## config.mk

```make
export PLATFORM = ihp-sg13g2
export DESIGN_NAME = core_io_responder
export DESIGN_NICKNAME = d
export VERILOG_FILES = /design/src/rtl/core_io_responder.sv
export SDC_FILE = /design/constraint.sdc
export NUM_CORES = 1
export LEC_CHECK = 0
export BUFFER_PORTS_ARGS = -buffer_cell sg13g2_buf_4
export CAP_MARGIN = 15
export CORE_MARGIN = 20
export CORE_UTILIZATION = 49
export CTS_BUF_LIST = sg13g2_buf_16
export CTS_CLUSTER_SIZE = 4
export DETAILED_ROUTE_END_ITERATION = 10
export PLACE_DENSITY = 0.7
export SLEW_MARGIN = 5
export SYNTH_ARGS = -nofsm -noshare
export SYNTH_HDL_FRONTEND = slang
export SYNTH_SLANG_ARGS = --single-unit
```

## constraint.sdc

```tcl
create_clock -name clock -period 1.8 [get_ports clock]
set_input_delay 0.18 -clock clock [delete_from_list [all_inputs] [get_ports clock]]
set_output_delay 0.18 -clock clock [all_outputs]
set_load 0.1 [all_outputs]
```

## src/rtl/core_io_responder.sv

```systemverilog
// rtl/core_io_responder.sv - core report capture FIFO and host-to-core pulse sender
//
// Core reports go into a first-word-fall-through queue that the host drains.
// Host words go out to the core as single-cycle pulses, spaced by at least
// one idle cycle.

module core_io_capture_fifo #(
  parameter int ADDR_BITS = 3,
  parameter int WIDTH     = 34
) (
  input  logic             clock,
  input  logic             reset,
  input  logic             push,
  input  logic             pop,
  input  logic [WIDTH-1:0] wdata,
  output logic [WIDTH-1:0] rdata,
  output logic             empty,
  output logic             full
);

  localparam int DEPTH = 2 ** ADDR_BITS;

  logic [WIDTH-1:0]   mem [DEPTH];
  logic [ADDR_BITS:0] wr_ptr;
  logic [ADDR_BITS:0] rd_ptr;

  // The extra pointer bit tells a full queue from an empty one.
  assign empty = (wr_ptr == rd_ptr);
  assign full  = (wr_ptr[ADDR_BITS] != rd_ptr[ADDR_BITS]) &&
                 (wr_ptr[ADDR_BITS-1:0] == rd_ptr[ADDR_BITS-1:0]);
  assign rdata = mem[rd_ptr[ADDR_BITS-1:0]];

  // Pointer update; reset discards every queued entry.
  always_ff @(posedge clock) begin
    if (reset) begin
      wr_ptr <= '0;
      rd_ptr <= '0;
    end else begin
      if (push) wr_ptr <= wr_ptr + 1'b1;
      if (pop)  rd_ptr <= rd_ptr + 1'b1;
    end
  end

  // Storage write; on full-with-pop the tail slot is the slot being freed.
  always_ff @(posedge clock) begin
    if (!reset && push) mem[wr_ptr[ADDR_BITS-1:0]] <= wdata;
  end

endmodule

module core_io_responder #(
  parameter int CORE           = 0,
  parameter int FIFO_ADDR_BITS = 3
) (
  input  logic        clock,
  input  logic        reset,
  input  logic [1:0]  to_peripheral,
  input  logic [31:0] to_peripheral_data,
  input  logic        to_peripheral_valid,
  output logic [1:0]  from_peripheral,
  output logic [31:0] from_peripheral_data,
  output logic        from_peripheral_valid,
  output logic [1:0]  host_out_tag,
  output logic [31:0] host_out_data,
  output logic        host_out_valid,
  input  logic        host_out_ready,
  input  logic [1:0]  host_in_tag,
  input  logic [31:0] host_in_data,
  input  logic        host_in_valid,
  output logic        host_in_ready,
  output logic [15:0] drop_count,
  output logic [31:0] capture_count
);

  typedef enum logic [1:0] {
    ST_IDLE = 2'd0,
    ST_SEND = 2'd1,
    ST_GAP  = 2'd2
  } send_state_t;

  send_state_t state;
  logic        fifo_empty;
  logic        fifo_full;
  logic        do_pop;
  logic        do_push;
  logic [33:0] head;

  // A pop frees a slot in the same cycle, so a full queue still takes a report.
  assign do_pop         = !fifo_empty && host_out_ready;
  assign do_push        = to_peripheral_valid && (!fifo_full || do_pop);
  assign host_out_valid = !fifo_empty;
  assign host_out_tag   = head[33:32];
  assign host_out_data  = head[31:0];

  core_io_capture_fifo #(
    .ADDR_BITS (FIFO_ADDR_BITS),
    .WIDTH     (34)
  ) u_fifo (
    .clock (clock),
    .reset (reset),
    .push  (do_push),
    .pop   (do_pop),
    .wdata ({to_peripheral, to_peripheral_data}),
    .rdata (head),
    .empty (fifo_empty),
    .full  (fifo_full)
  );

  // Accepted reports wrap; lost reports saturate so a long overflow stays visible.
  always_ff @(posedge clock) begin
    if (reset) begin
      drop_count    <= '0;
      capture_count <= '0;
    end else begin
      if (do_push) begin
        capture_count <= capture_count + 32'd1;
      end else if (to_peripheral_valid && drop_count != 16'hFFFF) begin
        drop_count <= drop_count + 16'd1;
      end
    end
  end

  // Host-to-core sender: latch a word, pulse it for one cycle, then rest one cycle.
  always_ff @(posedge clock) begin
    if (reset) begin
      state                 <= ST_IDLE;
      host_in_ready         <= 1'b1;
      from_peripheral       <= '0;
      from_peripheral_data  <= '0;
      from_peripheral_valid <= 1'b0;
    end else begin
      case (state)
        ST_IDLE: begin
          if (host_in_valid) begin
            from_peripheral       <= host_in_tag;
            from_peripheral_data  <= host_in_data;
            from_peripheral_valid <= 1'b1;
            host_in_ready         <= 1'b0;
            state                 <= ST_SEND;
          end
        end
        ST_SEND: begin
          from_peripheral_valid <= 1'b0;
          state                 <= ST_GAP;
        end
        ST_GAP: begin
          host_in_ready <= 1'b1;
          state         <= ST_IDLE;
        end
        default: begin
          from_peripheral_valid <= 1'b0;
          host_in_ready         <= 1'b1;
          state                 <= ST_IDLE;
        end
      endcase
    end
  end

endmodule
```

## ihp-sg13g2_excerpts/config.mk

```make
# Excerpt of ihp-sg13g2/config.mk
# The design's config.mk overrides what is set with ?=.
export DONT_USE_CELLS += \
sg13g2_lgcp_1 \
sg13g2_sighold \
sg13g2_slgcp_1 \
sg13g2_dfrbp_2
export IO_PLACER_V ?= Metal2
export IO_PLACER_H ?= Metal3
export MIN_ROUTING_LAYER    ?= Metal2
export MAX_ROUTING_LAYER    ?= Metal5
```

## ihp-sg13g2_excerpts/tech.lef

```lef
# Excerpt of ihp-sg13g2/lef/sg13g2_tech.lef
LAYER Metal1
  TYPE ROUTING ;
  DIRECTION HORIZONTAL ;
  PITCH 0.42 ;
  WIDTH 0.16 ;
END Metal1
LAYER Metal2
  TYPE ROUTING ;
  DIRECTION VERTICAL ;
  PITCH 0.48 ;
  WIDTH 0.20 ;
END Metal2
LAYER Metal3
  TYPE ROUTING ;
  DIRECTION HORIZONTAL ;
  PITCH 0.42 ;
  WIDTH 0.20 ;
END Metal3
LAYER Metal4
  TYPE ROUTING ;
  DIRECTION VERTICAL ;
  PITCH 0.48 ;
  WIDTH 0.20 ;
END Metal4
LAYER Metal5
  TYPE ROUTING ;
  DIRECTION HORIZONTAL ;
  PITCH 0.42 ;
  WIDTH 0.20 ;
END Metal5
# Excerpt of ihp-sg13g2/lef/sg13g2_stdcell.lef
SITE CoreSite
  CLASS CORE ;
  SIZE 0.48 BY 3.78 ;
END CoreSite
```

## ihp-sg13g2_excerpts/setRC.tcl

```tcl
# Excerpt of ihp-sg13g2/setRC.tcl
# Resistance in kohm and capacitance in pF, per um of wire. Final timing uses extracted values instead.
set_layer_rc -layer Metal2 -resistance 2.53519E-03 -capacitance 1.69121E-04
set_layer_rc -layer Metal3 -resistance 1.54329E-03 -capacitance 1.82832E-04
set_layer_rc -layer Metal4 -resistance 6.31424E-04 -capacitance 1.66454E-04
set_layer_rc -layer Metal5 -resistance 6.84051E-04 -capacitance 8.57431E-05
set_wire_rc -signal -resistance 2.07259E-03 -capacitance 1.73072E-04
set_wire_rc -clock -resistance 2.48603E-03 -capacitance 1.44812E-04
```

## ihp-sg13g2_excerpts/cells.lib

```liberty
/* Parts of the Liberty data used for synthesis and timing (excerpt, values as in the source).
   Cells: for some kinds of gate, the type with the most total area after synthesis (run 1). Some
   cells of the worst setup path after synthesis (run 1) are included. Some of that path's arcs have
   their delay table, with only the index points near the path's slews and loads. Where several
   tables fit an arc's edges, the slowest sets its delay; tables that set no delay on this path are
   left out. The other tables are samples, cut to their first index points. Other cells, attributes
   and tables are omitted. */
/* ihp-sg13g2/lib/sg13g2_stdcell_typ_1p20V_25C.lib */
library (sg13g2_stdcell_typ_1p20V_25C) {
  delay_model : table_lookup;
  capacitive_load_unit (1,pf);
  leakage_power_unit : "1pW";
  time_unit : "1ns";
  voltage_unit : "1V";
  nom_temperature : 25;
  nom_voltage : 1.2;
  operating_conditions (sg13g2_stdcell_typ_1p20V_25C) {
    process : 1;
    temperature : 25;
    voltage : 1.2;
  }
  lu_table_template (TIMING_DELAY_7x7ds1) {
    variable_1 : input_net_transition;
    variable_2 : total_output_net_capacitance;
  }
  power_lut_template (passive_POWER_7x1ds1) {
    variable_1 : input_transition_time;
  }
  cell (sg13g2_a21o_1) {
    area : 12.7008;
    pin (X) {
      direction : "output";
      function : "((A1*A2)+B1)";
      timing () {
        related_pin : "B1";
        timing_sense : positive_unate;
        timing_type : combinational;
        when : "(A1 * !A2)";
        cell_fall (TIMING_DELAY_7x7ds1) {
          index_1 ("0.0966, 0.174");
          index_2 ("0.001, 0.0234");
          values ( \
            "0.12255, 0.187535", \
            "0.146158, 0.212662" \
          );
        }
      }
    }
    pin (A1) {
      direction : "input";
      capacitance : 0.00271758;
    }
    pin (A2) {
      direction : "input";
      capacitance : 0.00280734;
    }
    pin (B1) {
      direction : "input";
      capacitance : 0.00263163;
    }
  }
  cell (sg13g2_a21oi_1) {
    area : 9.072;
    cell_leakage_power : 114.477;
    pin (Y) {
      direction : "output";
      function : "!((A1*A2)+B1)";
    }
    pin (A1) {
      direction : "input";
      capacitance : 0.00301392;
    }
    pin (A2) {
      direction : "input";
      capacitance : 0.00304949;
    }
    pin (B1) {
      direction : "input";
      capacitance : 0.00287829;
    }
  }
  cell (sg13g2_and4_1) {
    area : 14.5152;
    pin (X) {
      direction : "output";
      function : "(A*B*C*D)";
      timing () {
        related_pin : "A";
        timing_sense : positive_unate;
        timing_type : combinational;
        cell_rise (TIMING_DELAY_7x7ds1) {
          index_1 ("0.0186, 0.0966, 0.174");
          index_2 ("0.001, 0.0234");
          values ( \
            "0.113783, 0.19665", \
            "0.14386, 0.227413", \
            "0.168425, 0.252895" \
          );
        }
      }
    }
    pin (A) {
      direction : "input";
      capacitance : 0.00236977;
    }
    pin (B) {
      direction : "input";
      capacitance : 0.00249579;
    }
    pin (C) {
      direction : "input";
      capacitance : 0.00249119;
    }
    pin (D) {
      direction : "input";
      capacitance : 0.00249915;
    }
  }
  cell (sg13g2_buf_1) {
    area : 7.2576;
    cell_leakage_power : 110.317;
    pin (X) {
      direction : "output";
      function : "A";
    }
    pin (A) {
      direction : "input";
      capacitance : 0.00226339;
    }
  }
  cell (sg13g2_dfrbpq_1) {
    area : 48.9888;
    cell_leakage_power : 510.516;
    pin (Q) {
      direction : "output";
      function : "IQ";
      timing () {
        related_pin : "CLK";
        timing_sense : non_unate;
        timing_type : rising_edge;
        cell_rise (TIMING_DELAY_7x7ds1) {
          index_1 ("0.0186, 0.0966");
          index_2 ("0.039, 0.0648, 0.108");
          values ( \
            "0.264872, 0.336742, 0.456284", \
            "0.303134, 0.374646, 0.494267" \
          );
        }
      }
    }
    pin (CLK) {
      direction : "input";
      capacitance : 0.00276968;
      internal_power () {
        rise_power (passive_POWER_7x1ds1) {
          index_1 ("0.0186, 0.0966, 0.174");
          values ( \
            "0.0110468, 0.0106605, 0.0106869" \
          );
        }
      }
    }
    pin (D) {
      direction : "input";
      capacitance : 0.00141962;
    }
    pin (RESET_B) {
      direction : "input";
      capacitance : 0.00508666;
    }
    ff (IQ,IQN) {
      clear : "RESET_B'";
      clocked_on : "CLK";
      next_state : "D";
    }
  }
  cell (sg13g2_mux2_1) {
    area : 18.144;
    cell_leakage_power : 246.339;
    pin (X) {
      direction : "output";
      function : "(!S*A0)+(S*A1)";
    }
    pin (A0) {
      direction : "input";
      capacitance : 0.00278055;
    }
    pin (A1) {
      direction : "input";
      capacitance : 0.00288461;
    }
    pin (S) {
      direction : "input";
      capacitance : 0.00505031;
    }
  }
  cell (sg13g2_nand2_1) {
    area : 7.2576;
    cell_leakage_power : 81.2456;
    pin (Y) {
      direction : "output";
      function : "!(A*B)";
    }
    pin (A) {
      direction : "input";
      capacitance : 0.00288593;
    }
    pin (B) {
      direction : "input";
      capacitance : 0.00297812;
    }
  }
  cell (sg13g2_nand4_1) {
    area : 10.8864;
    pin (Y) {
      direction : "output";
      function : "!(A*B*C*D)";
      timing () {
        related_pin : "A";
        timing_sense : negative_unate;
        timing_type : combinational;
        cell_fall (TIMING_DELAY_7x7ds1) {
          index_1 ("0.0186, 0.0966, 0.174");
          index_2 ("0.001, 0.0234, 0.039");
          values ( \
            "0.0571422, 0.23621, 0.358715", \
            "0.0832838, 0.269501, 0.392465", \
            "0.101703, 0.302745, 0.426483" \
          );
        }
      }
    }
    pin (A) {
      direction : "input";
      capacitance : 0.00287103;
    }
    pin (B) {
      direction : "input";
      capacitance : 0.00301034;
    }
    pin (C) {
      direction : "input";
      capacitance : 0.00302907;
    }
    pin (D) {
      direction : "input";
      capacitance : 0.00299934;
    }
  }
}
```

Yosys cells after proc, flatten, opt, wreduce, memory -nomap -nowiden. Memory sizes are Yosys's and may differ from the RTL's. A register that Yosys moved wholly into a read port is not among the register bits. Cells that the tools add are included. W data, S select, Z words.

Register bits after elaboration: 94. Bits in latches: 0. Memory bits (writable): 272. Bits in read-only memories: 0. Input port bits: 73. Output and inout bits: 119. Logic and storage cells: 48. Memories: 1.

Add/sub/neg operators: 4. Multipliers: 0. Divide/modulo/power cells: 0. $lt $le $gt $ge: 0. Eq/ne operators: 7. Shifts and indexed selects: 0. Multiplexer cells: 10. Bitwise gates (word level): 3. Reductions and logical operators: 14.

Memory list: u_fifo.mem (words 8, bits a word 34, read ports 1, clocked after memory_dff 1, wr ports 1, line 23) `logic [WIDTH-1:0] mem [DEPTH];`.

Operator list (count): $add A32 B1 Y32 const B (1); $add A16 B1 Y16 const B (1); $ne A16 B16 Y1 const B (1); $add A4 B1 Y4 const B (2); $reduce_and A2 Y1 (4); $mux W3 (2); $logic_and A1 B1 Y1 (5); $eq A4 B4 Y1 (1); $mux W1 (4); $pmux W1 S2 (2); $pmux W2 S2 (1); $eq A3 B3 Y1 (1); $logic_not A1 Y1 (3); $not A1 Y1 (3); $eq A2 B1 Y1 const B (1); $eq A2 B2 Y1 const B (1); $logic_not A2 Y1 (1); $mux W2 (1); $ne A2 B2 Y1 const B (1); $logic_or A1 B1 Y1 (1); $ne A1 B1 Y1 (1).

Depth between registers and ports, before layout. Gate-level depths: netlist (run 1).

Depth after elaboration: 8. Depth in mapped cells: 10.

Cells and area by module. Synthesis (run 1) repeated with hierarchy kept, for this count alone.

Cells, all modules: 1224. Area, all modules: 31483.5 um2.

By module, submodules not included: core_io_capture_fifo (instances 1, cells each 796, area an instance 24153.3 um2, sequential area each 13863.8 um2); core_io_responder (instances 1, cells each 428, area an instance 7330.2 um2, sequential area each 4213.0 um2).

Least setup slack after synthesis (run 1). No wires, ideal clock.

Path kind: register to register. From: reg capture_count[0]. To: reg capture_count[20]. Library setup time: 126 ps. Arrival time: 1568 ps. Data required time: 1674 ps. Slack: 106 ps. Stages on the path, launching flop included: 10. Path buffers: 4. Cell sequence: dfrbpq_1 buf_4 and4_1 buf_4 nand4_1 a21o_1 buf_2 buf_2 or3_1 a21oi_1.

Cells in the longest elaborated chain, start to end: 1.

RTL lines: start: declaration (line 72) `output logic [31:0] capture_count`; start signal: assignment (line 116) `capture_count <= capture_count + 32'd1;`; $add A32 B1 Y32 (line 116).

No other way between the ends. A chain may end at the register's enable or synchronous reset.

Worst setup path in the final report (run 1).
From: reg u_fifo.rd_ptr[0]. To: mem u_fifo.mem[6][14].

Cells in the longest elaborated chain, start to end: 8. Elaborated cells between the ends (all ways): 11.

RTL lines: start: declaration (line 25) `logic [ADDR_BITS:0] rd_ptr;`; start signal: assignment (line 40) `if (pop) rd_ptr <= rd_ptr + 1'b1;`; $eq A4 B4 Y1 / $eq A3 B3 Y1 (equally long branches) (line 28, 30); $logic_not A1 Y1 / $logic_and A1 B1 Y1 (equally long branches) (line 89, 29); $logic_and A1 B1 Y1 / $logic_not A1 Y1 (equally long branches) (line 89, 90); $logic_or A1 B1 Y1 * (line 90) `assign do_push = to_peripheral_valid && (!fifo_full || do_pop);`; $logic_and A1 B1 Y1 * (line 90); $logic_and A1 B1 Y1 * (line 46) `if (!reset && push) mem[wr_ptr[ADDR_BITS-1:0]] <= wdata;`; $mux W1 * (line 46); $mux W1 (not written as such) * (line 46); end: declaration (line 23).

Every way passes the cells marked *; elsewhere a longest branch is shown, timed or not.

The excerpt's cells in the synthesized netlist (run 1).
Instances and area: dfrbpq_1 (count 369, area 18076.9 um2); mux2_1 (count 316, area 5733.5 um2); a21oi_1 (count 72, area 653.2 um2); nand2_1 (count 85, area 616.9 um2); buf_1 (count 80, area 580.6 um2); nand4_1 (count 22, area 239.5 um2); a21o_1 (count 4, area 50.8 um2); and4_1 (count 2, area 29.0 um2); types not in the excerpt (26) (count 317, area 5544.8 um2); total (count 1267, area 31525.2 um2).

Worst setup path after synthesis (run 1), arc by arc. No wires, ideal clock.

Path kind: register to register. Launch clock arrival: 0.0000 ns.

Arcs: dfrbpq_1 (pins CLK -> Q, transitions rise -> rise, input slew 0.0000 ns, load capacitance 0.1039 pF, arc delay 0.4358 ns); buf_4 (pins A -> X, transitions rise -> rise, input slew 0.4256 ns, load capacitance 0.0199 pF, arc delay 0.2237 ns); and4_1 (pins A -> X, transitions rise -> rise, input slew 0.0547 ns, load capacitance 0.0039 pF, arc delay 0.1383 ns); buf_4 (pins A -> X, transitions rise -> rise, input slew 0.0520 ns, load capacitance 0.0272 pF, arc delay 0.1102 ns); nand4_1 (pins A -> Y, transitions rise -> fall, input slew 0.0451 ns, load capacitance 0.0081 pF, arc delay 0.1233 ns); a21o_1 (pins B1 -> X, transitions fall -> fall, input slew 0.1294 ns, load capacitance 0.0026 pF, arc delay 0.1372 ns); buf_2 (pins A -> X, transitions fall -> fall, input slew 0.0284 ns, load capacitance 0.0162 pF, arc delay 0.0860 ns); buf_2 (pins A -> X, transitions fall -> fall, input slew 0.0380 ns, load capacitance 0.0249 pF, arc delay 0.1023 ns); or3_1 (pins B -> X, transitions fall -> fall, input slew 0.0507 ns, load capacitance 0.0030 pF, arc delay 0.1464 ns); a21oi_1 (pins A2 -> Y, transitions fall -> rise, input slew 0.0388 ns, load capacitance 0.0014 pF, arc delay 0.0647 ns).

Arrival time: 1.5680 ns. Data required time: 1.6738 ns. Slack: 0.1059 ns.

==> results of run 1 <==
==> per-layer routing <==
layer | track usage | part of all wire
Metal5 | 0 | 0
Metal4 | 0 | 0.0090
Metal3 | 0.146 | 0.45
Metal2 | 0.211 | 0.54
==> flip-flops by register name, indices dropped and copies added, names as in the netlist, named ones only <==
name,cells
from_peripheral,2
u_fifo.wr_ptr,4
host_in_ready,1
from_peripheral_valid,1
from_peripheral_data,32
state,2
drop_count,16
u_fifo.mem,272
capture_count,32
u_fifo.rd_ptr,4
==> cells in the final DEF, fill, tap and decap left out, drive strengths merged, types with 22 or more instances in the layout <==
cell type    synthesis  layout
nand2               85      85
buf                132     428
mux4                68      68
or3                 29      29
nor2                33      33
mux2               316     316
dfrbpq             369     369
a21oi               74      74
dlygate4sd3          0      27
tiehi                1     369
nand3               23      23
o21ai               36      36
nand4               22      22
==> tightest hold or removal path: cells and delay by family <==
| family | cells | cell delay (ps) |
|---|---|---|
| buffers and inverters | 1 | 60 |
| AO/OA/AOI/OAI | 1 | 50 |
| AND/OR/NAND/NOR | 1 | 30 |
==> how the worst min path moves through the flow <==
stage | to | cells after the start
finish | from_peripheral_data[22] | 3
global route | from_peripheral_data[23] | 3
CTS | from_peripheral_data[28] | 3
detailed placement | from_peripheral_valid | 1
global placement | from_peripheral_valid | 1
floorplan | from_peripheral_valid | 1
==> area by class of cell <==
type / count / area [µm²] / area share
tie cells: 369 / 2680 / 0.0636
inverters: 12 / 65.3 / 0.00155
repair buffers: 342 / 4360 / 0.104
clock inverters: 2 / 12.7 / 0.000302
multi-input cells: 753 / 11800 / 0.280
flip-flops and latches: 369 / 18100 / 0.429
clock buffers: 113 / 5130 / 0.122
==> kinds of logic (layout without fill, tap and decap cells) <==
kind of cell    count (synthesis)  in the layout  synth area share
buf+inv                       144            469            0.0521
other cells                     1            369          0.000230
compound gates                114            114            0.0336
flops                         369            369             0.573
mux                           384            384             0.264
xor+xnor                       12             12           0.00553
simple gates                  243            243            0.0711
==> power by group <==
part | internal [µW] | switching, µW | total (µW)
sequential | 12500 | 392 | 12900
clock | 9070 | 3260 | 12300
combinational | 1690 | 2270 | 3960
total | 23300 | 5930 | 29200
==> per-stage QoR <==
step	hold slack [ps]	utilization
finish	42.9	0.666
global route	4.65	0.666
CTS	2.17	0.666
detailed placement	252	0.577
global placement	238	0.577
floorplan	236	-
==> repair_timing <==
action,in CTS,in global routing
gates resized for setup,2,6
hold buffers,26,1
endpoints found under the hold margin,25,1
setup endpoints to repair,5,26
==> results.py, run 1 <==
metrics = {
    "synthesis": {
        "yosysMostFrequentCell": "dfrbpq_1",
        "syn_area_mm2": 0.0315,
        "yosysSeqAreaShare": 0.573,
        "yosys_most_used_dff": "dfrbpq_1",
        "yosys.area.top_type_share": 0.573,
        "synthCells": 1267,
        "ys_warn_count": 1,
        "synth.top_cells.by_count": "dfrbpq_1, mux2_1, nand2_1",
        "synth.avg_cell_area_um2": 24.9,
        "synth_area_leader_cell": "dfrbpq_1",
        "ys_top_cells_by_area": "dfrbpq_1, mux2_1, mux4_1, a21oi_1, nand2_1",
        "synth_cell_types": 34,
        "synth-seq-cells": 369,
    },
    "routing": {
        "drc": 0,
        "post_drt_wl_per_cell_um": 29.3,
        "wl_metal3_um": 26100,
        "num_vias": 11043,
        "viasPerCell": 5.63,
        "wl_um": 57500,
        "ant_nets": 0,
        "wl_metal4_um": 518,
        "drtIter0Drc": 426,
        "dr.pass1.iters": 5,
        "metal2_length_um": 30800,
    },
    "placed_design": {
        "place.gp.congestion": 0.581,
        "dp_cells": 1818,
        "port_buffers": 191,
        "post-dp-hpwl_um": 41900,
        "placedInstanceArea_mm2": 0.0365,
        "post-place-ws_ps": 155,
    },
    "worst_setup_path": {
        "worst-path-stages": 7,
        "startpoint_type": "flip-flop",
        "cp_slowest_cell": "buf_1",
        "cp.required_ps": 1990,
        "endpoint": "u_fifo.mem[6][14]",
        "crit_chain": "xnor2_1, and3_1, a21oi_2, nand4_1, buf_2, buf_1, mux2_1",
        "startpoint": "u_fifo.rd_ptr[0]",
        "slowest_delay_ps": 280,
        "r2r-start": "u_fifo.rd_ptr[0]",
        "worst-r2r-setup-slack_ps": 130,
        "r2r_cells": 7,
        "crit_type": "flip-flop to flip-flop",
        "regToRegEndpoint": "u_fifo.mem[6][14]",
        "endpoint_kind": "flip-flop",
        "arrival_ps": 1860,
        "cp_max_fo": 8,
        "crit_family": "buffers and inverters",
        "worstPathBufferInverterCount": 2,
    },
    "floorplanning": {
        "die_w_um": 294,
        "tap_cells": 0,
        "io_pins": 192,
        "fp-row-count": 66,
        "die-area_mm2": 0.0862,
        "core_area_mm2": 0.0632,
        "dieHeight_um": 294,
        "initial_core_util": 0.499,
    },
    "clocking": {
        "clk_pin_slew_ps": 20,
        "htree_levels": 4,
        "cts_setup_buffers": 0,
        "clockRootBuffer": "buf_16",
        "cts_buffer_depth": 3,
        "numCtsBuffers": 110,
        "cts_tree": "done",
        "clkSinkCount": 369,
        "clock_latency_ps": 320,
    },
    "global_routing": {
        "grt_pass1_vias": 12326,
        "antenna_found_initial": 0,
        "globalRouteOverflowTotal": 0,
        "grt_pass1_wl_um": 88700,
        "track_usage": 0.0876,
        "grt_max_degree": 17,
    },
    "final_layout": {
        "n_fill_cell": 2686,
        "layout.cells.non_filler": 1960,
        "antenna_cells": 0,
        "final_area_mm2": 0.0421,
        "final_layout_size_suffix_gt1_frac": 0.183,
        "nets": 2030,
        "syn_to_final_growth_pct": 33.6,
    },
    "run_status": {
        "outcome": "finished, violations left",
        "violations": "fanout limit",
    },
    "hold_path": {
        "worstHoldStart": "host_in_data[22]",
        "hp-class": "primary input to flip-flop",
    },
    "timing": {
        "rsz0062_at_grt": "false",
        "slew_headroom": 0.875,
        "setup_violations": 0,
        "drv_fanout": 1,
        "fmaxAchievable_ghz": 0.601,
        "worst_slack_ps": 135,
        "fin_setup_tns_ps": 0,
        "period_share": 0.925,
        "hold_viol_final": 0,
        "skew_ps": 7.49,
        "min_period_ps": 1670,
        "finalMaxSlewViolations": 0,
        "worst_slew_pin_slew_ps": 314,
    },
    "pwr": {
        "p_leak_uw": 1.71,
        "power.density_mw_per_mm2": 694,
        "peakVddDrop_mv": 14.6,
        "power_uw": 29200,
    },
    "flow_run": {
        "drv_cap": 0,
    },
}
No activity file was read; power rests on OpenSTA's default activity.
==> run 2: changes to the inputs <==
--- a/config.mk
+++ b/config.mk
@@ -12,7 +12,7 @@
 export CTS_BUF_LIST = sg13g2_buf_16
 export CTS_CLUSTER_SIZE = 4
 export DETAILED_ROUTE_END_ITERATION = 10
-export PLACE_DENSITY = 0.7
+export PLACE_DENSITY_LB_ADDON = 0.25
 export SLEW_MARGIN = 5
 export SYNTH_ARGS = -nofsm -noshare
 export SYNTH_HDL_FRONTEND = slang
==> run 2 against run 1 <==
Compared with the run above: the run still ends with fanout limit unresolved; fmax down 1.6%; cell count down 1.1%; combinational power down 2%; core utilization down 0.64 points; clock skew down 1.4 ps; sequential power about the same; register-to-register slack better by 40 ps; critical endpoint is now host_out_data[14].
==> results.py, run 2 (synthesized netlist as in run 1, its figures left out) <==
metrics = {
    "clocking": {
        "clk_pin_slew_ps": 20,
        "clock_latency_ps": 320,
        "clockRootBuffer": "buf_16",
        "cts_buffer_depth": 3,
        "htree_levels": 4,
        "cts_tree": "done",
        "numCtsBuffers": 110,
        "clkSinkCount": 369,
    },
    "global_routing": {
        "grt_max_degree": 17,
        "grt_pass1_wl_um": 88400,
        "grt_pass1_vias": 12369,
        "track_usage": 0.0875,
        "globalRouteOverflowTotal": 0,
        "antenna_found_initial": 0,
    },
    "run_status": {
        "violations": "fanout limit",
        "outcome": "finished, violations left",
    },
    "final_layout": {
        "layout.cells.non_filler": 1939,
        "n_fill_cell": 2700,
        "syn_to_final_growth_pct": 32.3,
        "multi_input_area_mm2": 0.0118,
        "antenna_cells": 0,
        "regArea_mm2": 0.0181,
        "largest_reg_flops": 272,
        "mostFrequentLayoutCells": "dfrbpq_1, tiehi, mux2_1, buf_4, buf_16",
        "nets": 2009,
        "final_layout_size_suffix_gt1_frac": 0.182,
    },
    "pwr": {
        "power.density_mw_per_mm2": 698,
        "peakVddDrop_mv": 11.1,
        "p_leak_uw": 1.73,
    },
    "worst_setup_path": {
        "cp_slowest_cell": "mux4_1",
        "cp.required_ps": 1620,
        "crit_family": "buffers and inverters",
        "startpoint_type": "flip-flop",
        "crit_type": "flip-flop to primary output",
        "worstPathBufferInverterCount": 3,
        "worst-r2r-setup-slack_ps": 170,
        "arrival_ps": 1510,
        "slowest_delay_ps": 280,
        "cp_max_fo": 8,
        "cpMostUsedCell": "buf_4",
        "endpoint_kind": "primary output",
        "crit_chain": "buf_2, buf_4, mux4_1, mux2_1, buf_4",
    },
    "floorplanning": {
        "die_w_um": 294,
        "initial_core_util": 0.499,
        "die-area_mm2": 0.0862,
        "dieHeight_um": 294,
        "fp-row-count": 66,
        "io_pins": 192,
        "tap_cells": 0,
        "core_area_mm2": 0.0632,
    },
    "timing": {
        "period_share": 0.940,
        "fmaxAchievable_ghz": 0.591,
        "finalMaxSlewViolations": 0,
        "min_period_ps": 1690,
        "setup_violations": 0,
        "hold_viol_final": 0,
        "holdWs_ps": 35.1,
        "worst_slew_pin_slew_ps": 326,
        "fin_setup_tns_ps": 0,
        "skew_ps": 6.11,
        "slew_headroom": 0.870,
        "drv_fanout": 1,
        "rsz0062_at_grt": "false",
    },
    "routing": {
        "drc": 0,
        "drtIter0Drc": 432,
        "wl_um": 57400,
        "num_vias": 10946,
        "post_drt_wl_per_cell_um": 29.6,
        "ant_nets": 0,
        "dr.pass1.iters": 4,
        "viasPerCell": 5.65,
    },
    "flow_run": {
        "drv_cap": 0,
    },
    "placed_design": {
        "port_buffers": 191,
        "place.gp.congestion": 0.580,
        "post-dp-hpwl_um": 42800,
        "dp_cells": 1816,
    },
    "hold_path": {
        "hp-class": "primary input to flip-flop",
    },
}
## run 2: worst paths after layout
check | to | start | depth (start not counted)
max | host_out_data[14] | flip-flop | 5
min | from_peripheral_data[3] | host_in_data[3] | 3
max reg2reg | u_fifo.mem[2][4] | u_fifo.wr_ptr[3] | 7
min reg2reg | from_peripheral_valid | state[0] | 1
## run 2: report_power, final
group | internal (µW) | total, µW | switching (µW)
combinational | 1640 | 3900 | 2260
sequential | 12500 | 12900 | 384
clock | 9070 | 12300 | 3220
total | 23200 | 29100 | 5870
## run 2: per-layer routing
layer | global-route usage | wire length, µm | up-vias | part of all wire
Metal5 | 0 | 0 | - | 0
Metal4 | 0.000400 | 323 | 0 | 0.0056
Metal3 | 0.145 | 26100 | 60 | 0.45
Metal2 | 0.211 | 31000 | 4978 | 0.54
Metal1 | - | - | 5908 | -
## run 2: repair_timing
| action | CTS | global route |
|---|---|---|
| hold endpoints to repair | 7 | 0 |
| endpoints found under the setup margin | 2 | 35 |
| cloned | 0 | 0 |
| pin swaps | 0 | 1 |
| hold buffers | 7 | 0 |
| gates resized for setup | 2 | 6 |
| setup buffers | 0 | 1 |
## run 2: final cells by class
class / instances / share of cell area
Sequential cell: 369 / 0.433
Tie cell: 369 / 0.0642
Inverter: 12 / 0.00157
Timing Repair Buffer: 321 / 0.0950
Multi-Input combinational cell: 753 / 0.283
Clock inverter: 2 / 0.000304
Clock buffer: 113 / 0.123
## run 2: through the flow
stage	power, µW	setup WS (ps)	cell area (µm²)	utilization
2_1_floorplan	15900	106	34200	-
3_3_place_gp	16800	161	36400	0.576
3_5_place_dp	16900	88.3	36400	0.576
4_1_cts	29200	13.2	41700	0.659
5_1_grt	29900	2.67	41700	0.660
6_report	29100	107	41700	0.660
## run 2: worst register-to-register path, stage by stage, from the launching register on
cell and delay [ps]:
dfrbpq_1 200, xnor2_1 170, nor2_2 130, a21o_1 210, nor4_2 170, buf_4 190, buf_1 220, mux2_1 220
==> run 3: changes to the inputs <==
--- a/config.mk
+++ b/config.mk
@@ -7,6 +7,7 @@
 export LEC_CHECK = 0
 export BUFFER_PORTS_ARGS = -buffer_cell sg13g2_buf_4
 export CAP_MARGIN = 15
+export CORE_ASPECT_RATIO = 1.5
 export CORE_MARGIN = 20
 export CORE_UTILIZATION = 49
 export CTS_BUF_LIST = sg13g2_buf_16
==> constraint.sdc (replaced) <==
create_clock -name clock -period 1.7 [get_ports clock]
set_input_delay 0.17 -clock clock [delete_from_list [all_inputs] [get_ports clock]]
set_output_delay 0.17 -clock clock [all_outputs]
set_load 0.1 [all_outputs]
==> run 3 against run 2 <==
Compared with the run above: the flow still finishes with violations (fanout limit); clock skew is 4.7 ps higher; sequential cell count unchanged; power rose by 6.1%; count of clock-buffer cells in the layout unchanged; largest cell class unchanged; critical path depth unchanged; first-iteration DRC count down 9.3%; routed wire length increased by 0.21%; sequential share of layout area is 0.55 points lower; highest routed layer unchanged; largest power group unchanged; combinational power is 7.4% higher; worst setup slack better by 12 ps; via count is 0.80% higher; sequential power is 6% higher.
==> results.py, run 3 (synthesized netlist as in run 1, its figures left out) <==
metrics = {
    "floorplanning": {
        "dieHeight_um": 351,
        "initial_core_util": 0.498,
        "die_w_um": 247,
        "tap_cells": 0,
        "core_area_mm2": 0.0633,
        "die-area_mm2": 0.0866,
        "fp-row-count": 81,
        "io_pins": 192,
    },
    "timing": {
        "drv_fanout": 1,
        "fmaxAchievable_ghz": 0.633,
        "holdWs_ps": 38.5,
        "slew_headroom": 0.854,
        "setup_violations": 0,
        "fin_setup_tns_ps": 0,
        "period_share": 0.930,
        "finalMaxSlewViolations": 0,
        "rsz0062_at_grt": "false",
        "worst_slew_pin_slew_ps": 366,
        "skew_ps": 10.8,
        "min_period_ps": 1580,
        "worst_slack_ps": 119,
        "hold_viol_final": 0,
    },
    "worst_setup_path": {
        "cp_max_fo": 8,
        "r2r_cells": 8,
        "crit_chain": "buf_8, buf_4, mux4_1, mux2_1, buf_4",
        "endpoint": "host_out_data[31]",
        "cp.required_ps": 1530,
        "regToRegEndpoint": "u_fifo.mem[4][9]",
        "cp_slowest_cell": "mux4_1",
        "worst-path-stages": 5,
        "arrival_ps": 1410,
        "startpoint_type": "flip-flop",
        "endpoint_kind": "primary output",
        "crit_type": "flip-flop to primary output",
        "worst-r2r-setup-slack_ps": 120,
        "crit_family": "buffers and inverters",
        "cpMostUsedCell": "buf_4",
        "worstPathBufferInverterCount": 3,
        "r2r-start": "u_fifo.rd_ptr[0]",
        "slowest_delay_ps": 240,
    },
    "routing": {
        "ant_nets": 0,
        "drtIter0Drc": 392,
        "dr.pass1.iters": 4,
        "drc": 0,
        "post_drt_wl_per_cell_um": 29.2,
        "viasPerCell": 5.60,
        "wl_um": 57500,
        "num_vias": 11034,
    },
    "placed_design": {
        "post-place-ws_ps": 68.5,
        "dp_cells": 1826,
        "post-dp-hpwl_um": 42400,
        "port_buffers": 191,
        "place.gp.congestion": 0.572,
    },
    "hold_path": {
        "hp-class": "primary input to flip-flop",
        "min_path_cells": 3,
    },
    "flow_run": {
        "drv_cap": 0,
    },
    "final_layout": {
        "nets": 2041,
        "mostFrequentLayoutCells": "dfrbpq_1, tiehi, mux2_1, buf_4, buf_16",
        "syn_to_final_growth_pct": 34.0,
        "antenna_cells": 0,
        "largest_reg_flops": 272,
        "layout.cells.non_filler": 1971,
        "final_layout_size_suffix_gt1_frac": 0.184,
    },
    "global_routing": {
        "track_usage": 0.0881,
        "gr-usage-metal4": 0.000756,
        "grt_pass1_vias": 12249,
        "grt_pass1_wl_um": 88400,
        "grt.busiest_layer": "Metal2",
        "grt_max_degree": 17,
        "globalRouteOverflowTotal": 0,
        "antenna_found_initial": 0,
        "grtUsagemetal2": 0.219,
        "grtUsagemetal3": 0.141,
    },
    "run_status": {
        "violations": "fanout limit",
        "outcome": "finished, violations left",
    },
    "clocking": {
        "htree_levels": 4,
        "clockRootBuffer": "buf_16",
        "clock_latency_ps": 330,
        "clk_pin_slew_ps": 20,
        "cts_buffer_depth": 3,
        "clkSinkCount": 369,
        "numCtsBuffers": 110,
        "cts_tree": "done",
    },
    "pwr": {
        "peakVddDrop_mv": 25.1,
        "p_leak_uw": 1.71,
        "power.density_mw_per_mm2": 731,
    },
}
run 3: cell types whose count changed in the layout (fill, tap and decap cells not counted):
cell and delta:
buf_2 +5, buf_4 -2, buf_8 +6, dlygate4sd3_1 +23, or4_1 -1, or4_2 +1
run 3: layer usage:
layer,wire length [µm],up-vias
Metal1,-,5981
Metal2,31600,4975
Metal3,25500,78
Metal4,412,0
Metal5,0,-
run 3: worst register-to-register path, stage delays in order, from the launching register on:
cell and delay [ps]:
dfrbpq_1 230, xnor2_1 160, and3_1 160, buf_1 140
a21oi_2 130, nand3_1 60, buf_4 120, buf_1 240
mux2_1 220
run 3: how the worst min path moves through the flow:
stage                startpoint                        to  slack [ps]
3_5_place_dp           state[0]     from_peripheral_valid         260
5_1_grt         host_in_data[2]   from_peripheral_data[2]           3
2_1_floorplan          state[0]     from_peripheral_valid         240
3_3_place_gp           state[0]     from_peripheral_valid         240
6_report       host_in_data[19]  from_peripheral_data[19]          40
4_1_cts        host_in_data[28]  from_peripheral_data[28]        0.03
run 3: final cells by class:
cell class / count / area, µm²
tie: 369 / 2680
clock buffer: 113 / 5130
inverter: 12 / 65.3
multi-input combinational: 753 / 11800
timing repair buffer: 353 / 4500
fill: 2711 / 21100
clock inverter: 2 / 12.7
sequential: 369 / 18100
run 3: per-stage QoR:
stage / util / area (µm²) / total power (µW)
after floorplan: - / 34200 / 16800
after global placement: 0.577 / 36600 / 17800
after detailed placement: 0.577 / 36600 / 17900
after CTS: 0.666 / 42200 / 31000
after global routing: 0.667 / 42300 / 31700
final: 0.667 / 42300 / 30900
run 3: where the power goes:
| part | internal (µW) | total (µW) | switching, µW |
|---|---|---|---|
| logic | 1780 | 4190 | 2410 |
| registers | 13300 | 13700 | 393 |
| clock network | 9610 | 13100 | 3440 |
| total | 24700 | 30900 | 6250 |
run 3: timing repair:
item / CTS / global route
pin swaps: 0 / 0
resized for setup: 3 / 12
setup endpoints to repair: 3 / 24
setup buffers: 0 / 0
hold endpoints to repair: 30 / 1
cloned: 0 / 0
hold buffers: 29 / 1
